<file path="src/rtl/add_and_eq_ops.sv">
// Registered ADD / AND / EQ unit with full-word or half-word operand width.
// One result per accepted operation, one cycle after the sampling edge.
module add_and_eq_ops #(
    parameter int WIDTH = 20,
    parameter int HALF  = 10
) (
    input  logic             clk,
    input  logic             rst_n,
    input  logic             in_valid,
    input  logic [1:0]       op,
    input  logic             mode,
    input  logic [WIDTH-1:0] a,
    input  logic [WIDTH-1:0] b,
    output logic             out_valid,
    output logic [WIDTH-1:0] c,
    output logic             zero
);

    localparam logic [1:0] OP_ADD = 2'b00;
    localparam logic [1:0] OP_AND = 2'b01;
    localparam logic [1:0] OP_EQ  = 2'b10;

    logic [WIDTH-1:0] mask;
    logic [WIDTH-1:0] am;
    logic [WIDTH-1:0] bm;
    logic [WIDTH-1:0] res;
    logic             res_zero;
    logic             take;

    // Masking both operands and the sum drops every bit above the active width,
    // which also discards the carry-out.
    always_comb begin
        mask     = mode ? {WIDTH{1'b1}}
                        : {{(WIDTH-HALF){1'b0}}, {HALF{1'b1}}};
        am       = a & mask;
        bm       = b & mask;
        res      = '0;
        res_zero = 1'b0;
        case (op)
            OP_ADD: begin
                res      = (am + bm) & mask;
                res_zero = (res == '0);
            end
            OP_AND: begin
                res      = am & bm;
                res_zero = (res == '0);
            end
            OP_EQ: begin
                res      = '0;
                res_zero = (am == bm);
            end
            default: begin
                res      = '0;
                res_zero = 1'b0;
            end
        endcase
    end

    assign take = in_valid && (op != 2'b11);

    always_ff @(posedge clk or negedge rst_n) begin
        if (!rst_n) begin
            out_valid <= 1'b0;
            c         <= '0;
            zero      <= 1'b0;
        end else begin
            out_valid <= take;
            if (take) begin
                c    <= res;
                zero <= res_zero;
            end
        end
    end

endmodule

</file>
<file path="config.mk">
export PLATFORM = asap7
export DESIGN_NAME = add_and_eq_ops
export DESIGN_NICKNAME = d
export VERILOG_FILES = /design/src/rtl/add_and_eq_ops.sv
export SDC_FILE = /design/constraint.sdc
export NUM_CORES = 1
export LEC_CHECK = 0
export BUFFER_PORTS_ARGS = -buffer_cell BUFx2_ASAP7_75t_R
export CAP_MARGIN = 25
export CELL_PAD_IN_SITES_DETAIL_PLACEMENT = 0
export CELL_PAD_IN_SITES_GLOBAL_PLACEMENT = 2
export CORE_AREA = 1 1 12.5 12.7
export CORNER = TC
export DETAILED_ROUTE_END_ITERATION = 8
export DIE_AREA = 0 0 13.5 13.7
export GPL_ROUTABILITY_DRIVEN = 0
export MAX_ROUTING_LAYER = M5
export PLACE_DENSITY_LB_ADDON = 0.12
export REMOVE_ABC_BUFFERS = 1
export SLEW_MARGIN = 20
export SYNTH_ARGS = -nofsm -noshare
export SYNTH_HDL_FRONTEND = slang
export SYNTH_SLANG_ARGS = --single-unit
</file>
<file path="constraint.sdc">
# times in ps, capacitances in fF
create_clock -name clk -period 475 [get_ports clk]
set_input_delay 95 -clock clk [delete_from_list [all_inputs] [get_ports clk]]
set_output_delay 95 -clock clk [all_outputs]
set_load 1 [all_outputs]
</file>
==> impl_results.md, run 1 <==
- DP Worst Slack: 10.6 ps
- Largest family of logic cells by synthesized area: simple AND/OR/NAND/NOR gates
- Final Hold Fails: 0
- Adder-Cell Fraction of Synth Area: 3.23%
- Vias in the first global route: about 3,100
- Min Tclk post-route: between 400 and 500 ps
- Req. time, crit path: roughly 500 ps
- Later-pin clock latency in the skew report: roughly 52 ps
- Via density: roughly 6.5
- Ant diodes: 0
- CP startpoint: a[0]
- WS Path Type: input pin to flip-flop
- Area of the multi-input gates: between 20 and 30 sq um
- Syn avg cell area: ~0.12 sq um
- Overflow left after global routing: 0
- Synth area leader: DFFASRHQNx1
- Tot Pwr: about 190 uW
- Post-Syn Area: between 30 and 40 sq um
- Final period utilization: between 80 and 90%
- Crit path capture type: flip-flop
- Ports: between 60 and 70
- R2r startpoint: zero
- P_leak: 33.2 nW
- Setup TNS: 0 ps
- Synth area leaders: DFFASRHQNx1 (22%), XOR2x2 (7.9%), AO21x1 (7.4%)
- Crit-path max FO: 4
- Slew Limit Fails: 0
- H-tree Lvls: 1
- Area added between synthesis and finish: 21.2%
- Clk slew on worst S/H paths: ~22 ps
- Worst-Margin Slew: between 100 and 150 ps
- Final net count: between 400 and 500
- Inserted Clock Buffers: 3
- MaxCap Viol Count: 0
- Iteration-0 DRC Markers: 40
- # hold bufs at CTS: 0
- RR Endpoint: zero
- Fill cells: ~720
- DRC errors left: 0
- GRT Overall Usage: 8.65%
- Routed vias: 3,222
- Flops & latches, synth: 22
- # clock sinks: 22
- Yosys warns: 1
- HP Class: input pin to async pin
- PwrDens: ~4000 nW/um^2
- Share of the synthesized area in the top cell type: between 20% and 30%
- Max Buffers Root-to-Sink: 2
- Maximum clock skew at final layout: 0 ps
- First-pass GRT wire length: approximately 1.6 mm
- Share of layout cells above drive strength 1: 44.9%
- Synth cell count leaders: AO21x1 (33), INVx1 (33), AND2x2 (32)
- Post-DRT Antenna Nets: 0
- Slew HR: approximately two thirds
- DP Wirelength: between 800 and 900 um
- Synth cell types: between 40 and 50
- Reg2Reg Setup Slack: 350 ps
- Die height: between 10 and 15 um
- Setup violators final: 0
- Pin count of the biggest net entering global routing: 32
- Clock Tree Root: BUFx4
- Xor and xnor area share after synthesis: 15.5%
- Die X: between 10 and 15 um
- Total wire length: slightly above 1 mm
- Placed insts: around 490
- RSZ-0062 raised after global routing: false
- Worst Reg-to-Reg Cells: 2
- Die Area: between 150 and 200 sq um
- CP endpoint: zero
- WP data arrival: approximately 450 ps
- Core area: 133 sq um
- Status: finished, final reports clean
- Hold slack final: 51.8 ps
- Main flop type after synthesis: DFFASRHQNx1
- Gate Count Post-Synth: between 300 and 400
- Compound-Gate Fraction of Synth Area: about a quarter
- Post-route insts no fill: about 500
- DR pass1 iterations: 3
- Register area share after synthesis: 21.5%
- Final Worst Setup Slack: roughly 66 ps
- Post-CTS Setup Inserts: 0
- Simple-Gate Fraction of Synth Area: between 20% and 30%
- Post_cts resized: 0
- Reg area: 8.34 sq um
- CTS tree: built
- FP Rows: 43
- Wire length per cell: between 2 and 2.5 um
- IO Port Bufs: 67
- Fmax: 2450 MHz
- Worst setup SP type: input pin
- Async set or reset register ratio after synthesis: between 90% and 100%
- Initial core utilization: around 30%
- Max VDD drop: approximately 1.4 mV
## cell usage in the layout, fill, tap and decap left out, types with 3 or more instances in the layout
master,n
AO32x1,9
XOR2x1,5
OR3x1,7
AND3x1,24
NAND2x1,19
MAJx2,8
OA21x2,15
BUFx3,6
AND2x2,32
TIEHIx1,22
AO21x1,33
AO22x1,5
BUFx2,67
NOR2x1,11
AND4x1,6
OR5x1,7
OAI22x1,3
OAI21x1,5
XOR2x2,19
INVx1,33
XNOR2x2,12
OA211x2,7
BUFx4,3
DFFASRHQNx1,22
OR2x2,7
## sequential cells by signal, indices dropped and copies added, names as in the netlist
register	count
out_valid	1
c	20
zero	1
## final cells by class
cell class / instances / area share, %
Timing Repair Buffer: 73 / 11.5
Tap cell: 86 / 5.33
Inverter: 34 / 3.19
Clock buffer: 3 / 0.651
Tie cell: 22 / 2.05
Sequential cell: 22 / 17.7
Multi-Input combinational cell: 254 / 59.5
## worst max-delay path, cell delays in order
cell and delay, ps:
BUFx2 19, AND2x2 26, FAx1 29, INVx1 21
MAJx2 32, OA211x2 36, OR3x1 30, XNOR2x2 31
AND4x1 28, AND4x1 31, AND5x1 42, OA21x2 22
## cells by family after synthesis
| group | after synthesis |
|---|---|
| simple gates | 122 |
| compound gates | 86 |
| buf+inv | 45 |
| xor+xnor | 37 |
| flops | 22 |
| fa+ha+maj | 9 |
| other cells | 1 |
## metrics by stage
stage          cell area, sq um  utilization [%]
3_5_place_dp               46.7             35.1
5_1_grt                    47.0             35.4
2_1_floorplan              38.8                -
4_1_cts                    47.0             35.4
3_3_place_gp               46.7             35.1
6_report                   47.0             35.4
## layer usage
metal | vias to the layer above | wire (um) | track usage [%]
M7 | - | 0 | -
M6 | 0 | 0 | -
M5 | 0 | 37 | 2.01
M4 | 43 | 38 | 0.762
M3 | 123 | 464 | 12.7
M2 | 1781 | 466 | 16.8
M1 | 1275 | - | -
## how the worst min path moves through the flow
stage               cells past startpoint  endpoint  slack (ps)  startpoint
finish                                  1     c[11]          52       rst_n
global route                            1     c[12]          52       rst_n
CTS                                     1     c[15]          54       rst_n
detailed placement                      1     c[10]          58       c[10]
global placement                        1     c[10]          57       c[10]
floorplan                               1     c[10]          55       c[10]
## report_power, final
group | total (mW) | internal (mW) | switching [mW]
Sequential | 0.0507 | 0.0480 | 0.00270
Clock | 0.0272 | 0.0116 | 0.0157
Combinational | 0.112 | 0.0567 | 0.0551
Total | 0.190 | 0.116 | 0.0734
No activity file was read; power rests on OpenSTA's default activity.
==> run 2: changes to the inputs <==
--- a/config.mk
+++ b/config.mk
@@ -14,6 +14,7 @@
 export DETAILED_ROUTE_END_ITERATION = 8
 export DIE_AREA = 0 0 13.5 13.7
 export GPL_ROUTABILITY_DRIVEN = 0
+export GPL_TIMING_DRIVEN = 0
 export MAX_ROUTING_LAYER = M5
 export PLACE_DENSITY_LB_ADDON = 0.12
 export REMOVE_ABC_BUFFERS = 1
==> run 2 against run 1 <==
Sequential share of layout area increased by 0.13 points. First-iteration DRC count fell by 25%. Critical endpoint unchanged. Combinational power is essentially flat. Final cell count shrank 1.0%. Via count down 0.84%. Worst setup slack worse by 38 ps. Utilization down 0.26 points. Design area is 0.74% lower.
==> impl_results.md, run 2 (same netlist as run 1, synthesis figures left out) <==
- P_leak: 32.8 nW (was 33.2 nW)
- Pin count of the biggest net entering global routing: 38 (was 32)
- Via density: 6.53 (was 6.52)
- Fill cells: 741 (was 722)
- RSZ-0062 raised after global routing: false (unchanged)
- Initial core utilization: 29.2% (unchanged)
- H-tree Lvls: 1 (unchanged)
- Clk slew on worst S/H paths: 23 ps (was 22 ps)
- Post-DRT Antenna Nets: 0 (unchanged)
- Most common cell after layout, fill and taps aside: BUFx2 (unchanged)
- DP Wirelength: 821 um (was 863 um)
- Largest regs: c (20), out_valid (1), zero (1) (unchanged)
- Slowest CP cell: OAI21x1 (was AND5x1)
- Crit path capture type: flip-flop (unchanged)
- Slew Limit Fails: 0 (unchanged)
- Die Area: 185 sq um (unchanged)
- Post_cts resized: 0 (unchanged)
- First-pass GRT wire length: 1.53 mm (was 1.59 mm)
- DP Worst Slack: -34.0 ps (was 10.6 ps)
- Worst setup SP type: input pin (unchanged)
- Share of layout cells above drive strength 1: 44.2% (was 44.9%)
- WS Path Type: input pin to flip-flop (unchanged)
- Top reg by flops: c (unchanged)
- CP Buf/Inv Count: 3 (was 2)
- Ports: 68 (unchanged)
- DRC errors left: 0 (unchanged)
- Total wire length: 966 um (was 1.01 mm)
- Maximum clock skew at final layout: 0 ps (unchanged)
- Crit path max-delay family: buffers and inverters (was simple AND/OR/NAND/NOR gates)
- # hold bufs at CTS: 0 (unchanged)
- Crit-path max FO: 27 (was 4)
- DR pass1 iterations: 4 (was 3)
- Peak per-stage delay on the critical path: 92 ps (was 42 ps)
- Critical Path, Cell by Cell: BUFx2, INVx1, OAI21x1, INVx1, AND3x1, AOI22x1, OA21x2 (was BUFx2, AND2x2, FAx1, INVx1, MAJx2, OA211x2, OR3x1, XNOR2x2, AND4x1, AND4x1, AND5x1, OA21x2)
- Max VDD drop: 1.27 mV (was 1.36 mV)
- Area added between synthesis and finish: 20.3% (was 21.2%)
- Req. time, crit path: 512 ps (about the same)
- Fmax: 2240 MHz (was 2450 MHz)
- MaxCap Viol Count: 0 (unchanged)
- CTS tree: built (unchanged)
- Final Hold Fails: 0 (unchanged)
- Final Worst Setup Slack: 27.8 ps (was 66.1 ps)
- Die height: 13.7 um (unchanged)
- Inserted Clock Buffers: 3 (unchanged)
- PwrDens: 4190 nW/um^2 (was 4030 nW/um^2)
- Iteration-0 DRC Markers: 30 (was 40)
- GRT Overall Usage: 8.24% (was 8.65%)
- Routed vias: 3,195 (was 3,222)
- Overflow left after global routing: 0 (unchanged)
- Later-pin clock latency in the skew report: 53 ps (was 52 ps)
- Setup violators final: 0 (unchanged)
- Hold slack final: 49.6 ps (was 51.8 ps)
- Slew HR: 54.3% (was 67.0%)
- Worst-Margin Slew: 146 ps (was 106 ps)
- Clock Tree Root: BUFx4 (unchanged)
- Ant diodes: 0 (unchanged)
- Status: finished, final reports clean (unchanged)
- Final net count: 451 (was 457)
- Final period utilization: 94.1% (was 86.1%)
- HP Class: input pin to async pin (unchanged)
- Core area: 133 sq um (unchanged)
- WP data arrival: 484 ps (was 446 ps)
- Die X: 13.5 um (unchanged)
- Post-CTS Setup Inserts: 0 (unchanged)
- # clock sinks: 22 (unchanged)
- Min Tclk post-route: 447 ps (was 409 ps)
- Max reg flops: 20 (unchanged)
- Wire length per cell: 1.98 um (was 2.04 um)
- IO Port Bufs: 67 (unchanged)
- Commonest non-fill, non-tap cells in the layout: BUFx2 (67), INVx1 (33), AO21x1 (33) (unchanged)
- Vias in the first global route: 3,055 (was 3,124)
- Max Buffers Root-to-Sink: 2 (unchanged)
- FP Rows: 43 (unchanged)
- Critical Path Most Common Cell: INVx1 (was AND4x1)
## run 2: where the power goes
part           leakage [nW]  total, mW  internal, mW  switching [mW]
Combinational          28.7      0.110        0.0556          0.0543
Clock                 0.597     0.0352        0.0185          0.0167
Sequential             3.52     0.0507        0.0480         0.00270
Total                  32.8      0.196         0.122          0.0737
## run 2: layout make-up
cell class	count	area, sq um	area share, %
repair buffers	67	4.88	10.5
flip-flops and latches	22	8.34	17.9
well taps	86	2.51	5.37
clock buffers	4	0.481	1.03
multi-input cells	254	28.0	60.0
tie cells	22	0.962	2.06
inverters	34	1.50	3.22
## run 2: worst reg2reg max path: stages, from the launching register on
cell and delay, ps:
DFFASRHQNx1 68, AOI22x1 20, OA21x2 26
## run 2: per-stage QoR
| step | instances | power (mW) | TNS [ps] | instance area, sq um | utilization (%) |
|---|---|---|---|---|---|
| after global placement | 485 | 0.163 | -33.7 | 46.2 | 34.8 |
| after global routing | 489 | 0.205 | 0 | 46.7 | 35.1 |
| after floorplan | 332 | 0.131 | 0 | 38.8 | - |
| after CTS | 489 | 0.198 | 0 | 46.7 | 35.1 |
| after detailed placement | 485 | 0.163 | -34.0 | 46.2 | 34.8 |
| final | 489 | 0.196 | 0 | 46.7 | 35.1 |
## run 2: worst paths after layout
check                        end  slack (ps)  start  depth (start not counted)
min in group clk            c[0]          57   c[0]                          1
max in group asynchronous   c[5]         399  rst_n                          1
max                         zero          28  op[0]                          7
min                        c[18]          50  rst_n                          1
max reg2reg                 zero         348   zero                          2
min reg2reg                 c[0]          57   c[0]                          1
## run 2: metal layers
metal,global-route usage (%),wire (um),vias up
M6,-,0,0
M5,2.29,41,0
M4,0.980,44,49
M3,11.8,437,129
M2,15.9,443,1749
M1,-,-,1268
M7,-,0,-
==> run 3: changes to the inputs <==
--- a/config.mk
+++ b/config.mk
@@ -5,6 +5,7 @@
 export SDC_FILE = /design/constraint.sdc
 export NUM_CORES = 1
 export LEC_CHECK = 0
+export ABC_AREA = 1
 export BUFFER_PORTS_ARGS = -buffer_cell BUFx2_ASAP7_75t_R
 export CAP_MARGIN = 25
 export CELL_PAD_IN_SITES_DETAIL_PLACEMENT = 0
==> constraint.sdc (replaced) <==
# times in ps, capacitances in fF
create_clock -name clk -period 475 [get_ports clk]
set_input_delay 23.75 -clock clk [delete_from_list [all_inputs] [get_ports clk]]
set_output_delay 23.75 -clock clk [all_outputs]
set_load 1 [all_outputs]
==> run 3 against run 2 <==
Routed wire length grew 4.9%. Highest routed layer unchanged. Largest cell class unchanged. Final cell count up 16%. Clock power shrank 1%. Critical endpoint unchanged. Critical path type unchanged.
==> impl_results.md, run 3 <==
- Status: finished, final reports clean (unchanged)
- Req. time, crit path: 509 ps (was 512 ps)
- Final period utilization: 70.7% (was 94.1%)
- Fmax: 2980 MHz (was 2240 MHz)
- Comb pwr share: 57.1% (was 56.1%)
- Placed insts: 563 (was 485)
- Post-DRT Antenna Nets: 0 (unchanged)
- Hold slack final: 3.08 ps (was 49.6 ps)
- Commonest non-fill, non-tap cells in the layout: INVx1 (70), BUFx2 (69), NAND2x1 (51) (was BUFx2 (67), INVx1 (33), AO21x1 (33))
- Crit-path max FO: 25 (was 27)
- Share of layout cells above drive strength 1: 32.5% (was 44.2%)
- Maximum clock skew at final layout: 0 ps (unchanged)
- Iteration-0 DRC Markers: 30 (unchanged)
- Area of the multi-input gates: 33.3 sq um (was 28.0 sq um)
- Max VDD drop: 1.28 mV (was 1.27 mV)
- R2r startpoint: zero (unchanged)
- Initial core utilization: 34.8% (was 29.2%)
- DR pass1 iterations: 4 (unchanged)
- Share of the synthesized area in the top cell type: 18.0% (was 21.5%)
- First-pass GRT wire length: 1.66 mm (was 1.53 mm)
- RSZ-0062 raised after global routing: false (unchanged)
- Fill cells: 821 (was 741)
- WP data arrival: 370 ps (was 484 ps)
- Post-route insts no fill: 569 (was 489)
- Max Buffers Root-to-Sink: 2 (unchanged)
- Seq pwr share: 26.5% (was 25.9%)
- Worst-Margin Slew: 161 ps (was 146 ps)
- Overflow left after global routing: 0 (unchanged)
- Flops & latches, synth: 22 (unchanged)
- HP Start: op[0]
- Post-Syn Area: 46.2 sq um (was 38.8 sq um)
- Clk slew on worst S/H paths: 23 ps (about the same)
- Clk pwr share: 16.5% (was 18.0%)
- Reg area: 8.34 sq um (unchanged)
- Synth cell count leaders: INVx1 (70), NAND2x1 (51), NOR2x1 (32) (was AO21x1 (33), INVx1 (33), AND2x2 (32))
- Area added between synthesis and finish: 16.8% (was 20.3%)
- Switching power: 88.7 uW (was 73.7 uW)
- Gate Count Post-Synth: 399 (was 322)
- Synth area leader: DFFASRHQNx1 (unchanged)
- Top reg by flops: c (unchanged)
- IO Port Bufs: 67 (unchanged)
- Crit path capture type: flip-flop (unchanged)
- Most common cell after layout, fill and taps aside: INVx1 (was BUFx2)
- Hold Path Sink: c[3]
- Post_cts resized: 0 (unchanged)
- RR Endpoint: zero (unchanged)
- # hold bufs at CTS: 2 (was 0)
- Switching share of power: 42.1% (was 37.6%)
- FP Rows: 43 (unchanged)
- Final net count: 531 (was 451)
- Wire length per cell: 1.78 um (was 1.98 um)
- Pin count of the biggest net entering global routing: 30 (was 38)
- Die Area: 185 sq um (unchanged)
- Core area: 133 sq um (unchanged)
- P_leak: 35.7 nW (was 32.8 nW)
- PwrDens: 3900 nW/um^2 (was 4190 nW/um^2)
- Routed vias: 3,459 (was 3,195)
- GRT Overall Usage: 8.99% (was 8.24%)
- Post-route cell area: 54.0 sq um (was 46.7 sq um)
- Clock Tree Root: BUFx4 (unchanged)
- Die height: 13.7 um (unchanged)
- Die X: 13.5 um (unchanged)
- Main flop type after synthesis: DFFASRHQNx1 (unchanged)
- Hold path depth: 3
- Register area share after synthesis: 18.0% (was 21.5%)
- Final Hold Fails: 0 (unchanged)
- Int Power: 122 uW (about the same)
- Inserted Clock Buffers: 3 (unchanged)
- WS Path Type: input pin to flip-flop (unchanged)
- Async set or reset register ratio after synthesis: 100% (unchanged)
- Tot Pwr: 210 uW (was 196 uW)
- H-tree Lvls: 1 (unchanged)
- Ant diodes: 0 (unchanged)
- DRC errors left: 0 (unchanged)
- Synth area leaders: DFFASRHQNx1 (18%), NAND2x1 (9.6%), XOR2x2 (8.0%) (was DFFASRHQNx1 (22%), XOR2x2 (7.9%), AO21x1 (7.4%))
- Worst Reg-to-Reg Cells: 3 (was 2)
- Cell with the most instances after synthesis: INVx1
- Slew Limit Fails: 0 (unchanged)
- Setup TNS: 0 ps (unchanged)
- MaxCap Viol Count: 0 (unchanged)
- Total wire length: 1.01 mm (was 966 um)
- Synth cell types: 35 (was 41)
- Syn avg cell area: 0.116 sq um (was 0.120 sq um)
- Post-CTS Setup Inserts: 0 (unchanged)
- Ports: 68 (unchanged)
- Worst setup SP type: input pin (unchanged)
- Via density: 6.08 (was 6.53)
- # clock sinks: 22 (unchanged)
- Min Tclk post-route: 336 ps (was 447 ps)
- Largest regs: c (20), out_valid (1), zero (1) (unchanged)
- Vias in the first global route: 3,392 (was 3,055)
- DP Wirelength: 913 um (was 821 um)
- Max reg flops: 20 (unchanged)
- HP Class: input pin to flip-flop (was input pin to async pin)
- Later-pin clock latency in the skew report: 53 ps (about the same)
- Slew HR: 49.8% (was 54.3%)
- Setup violators final: 0 (unchanged)
- Placed cell areas: 53.4 sq um (was 46.2 sq um)
- CTS tree: built (unchanged)
- Reg2Reg Setup Slack: 353 ps (was 348 ps)
- Yosys warns: 1 (unchanged)
[run 3: cells by family after synthesis]
group | after synthesis | share of synthesized area [%]
AND/OR/NAND/NOR | 148 | 33.1
AO/OA/AOI/OAI | 108 | 26.8
buffers and inverters | 85 | 9.80
XOR/XNOR | 33 | 11.5
flip-flops | 22 | 18.0
adder cells (fa/ha/maj) | 2 | 0.725
other | 1 | 0.0946
[run 3: stage by stage]
stage	worst slack [ps]	util, %
4_1_cts	140	40.6
5_1_grt	119	40.6
6_report	139	40.6
2_1_floorplan	159	-
3_5_place_dp	77.1	40.2
3_3_place_gp	78.8	40.2
[run 3: metal layers]
metal  vias up  track usage, %  routed length (um)
M3         128            13.0                 458
M5           0            1.74                  29
M7           -               -                   0
M2        1855            18.2                 488
M6           0               -                   0
M1        1439               -                   -
M4          37           0.719                  37
[run 3: area by class of cell]
cell class | count | area share [%]
Inverter | 75 | 6.21
Tap cell | 86 | 4.64
Timing Repair Buffer | 69 | 9.31
Tie cell | 22 | 1.78
Sequential cell | 22 | 15.4
Multi-Input combinational cell | 291 | 61.7
Clock buffer | 4 | 0.891
[run 3: critical path: stages]
cell     delay (ps)
BUFx2            70
NAND3x1          55
NAND2x2          45
NOR2x2           23
NAND2x2          20
NOR2x2           14
NAND2x1          17
AOI21x1          12
NOR2x1           19
NAND2x1          14
NOR3x1           17
NAND2x1          11
AOI21x1          12
[run 3: power by group through the flow]
stage / clock network [mW] / registers (mW) / logic [mW]
finish: 0.0347 / 0.0557 / 0.120
global route: 0.0373 / 0.0561 / 0.128
CTS: 0.0356 / 0.0558 / 0.122
detailed placement: 0 / 0.0571 / 0.121
global placement: 0 / 0.0570 / 0.121
floorplan: 0 / 0.0565 / 0.0893
[run 3: how the worst max path moves through the flow]
stage | from | endpoint | slack [ps] | cells past startpoint
2_1_floorplan | a[0] | zero | 159 | 15
3_3_place_gp | mode | zero | 79 | 13
3_5_place_dp | mode | zero | 77 | 13
4_1_cts | mode | zero | 140 | 13
5_1_grt | mode | zero | 119 | 13
6_report | mode | zero | 139 | 13
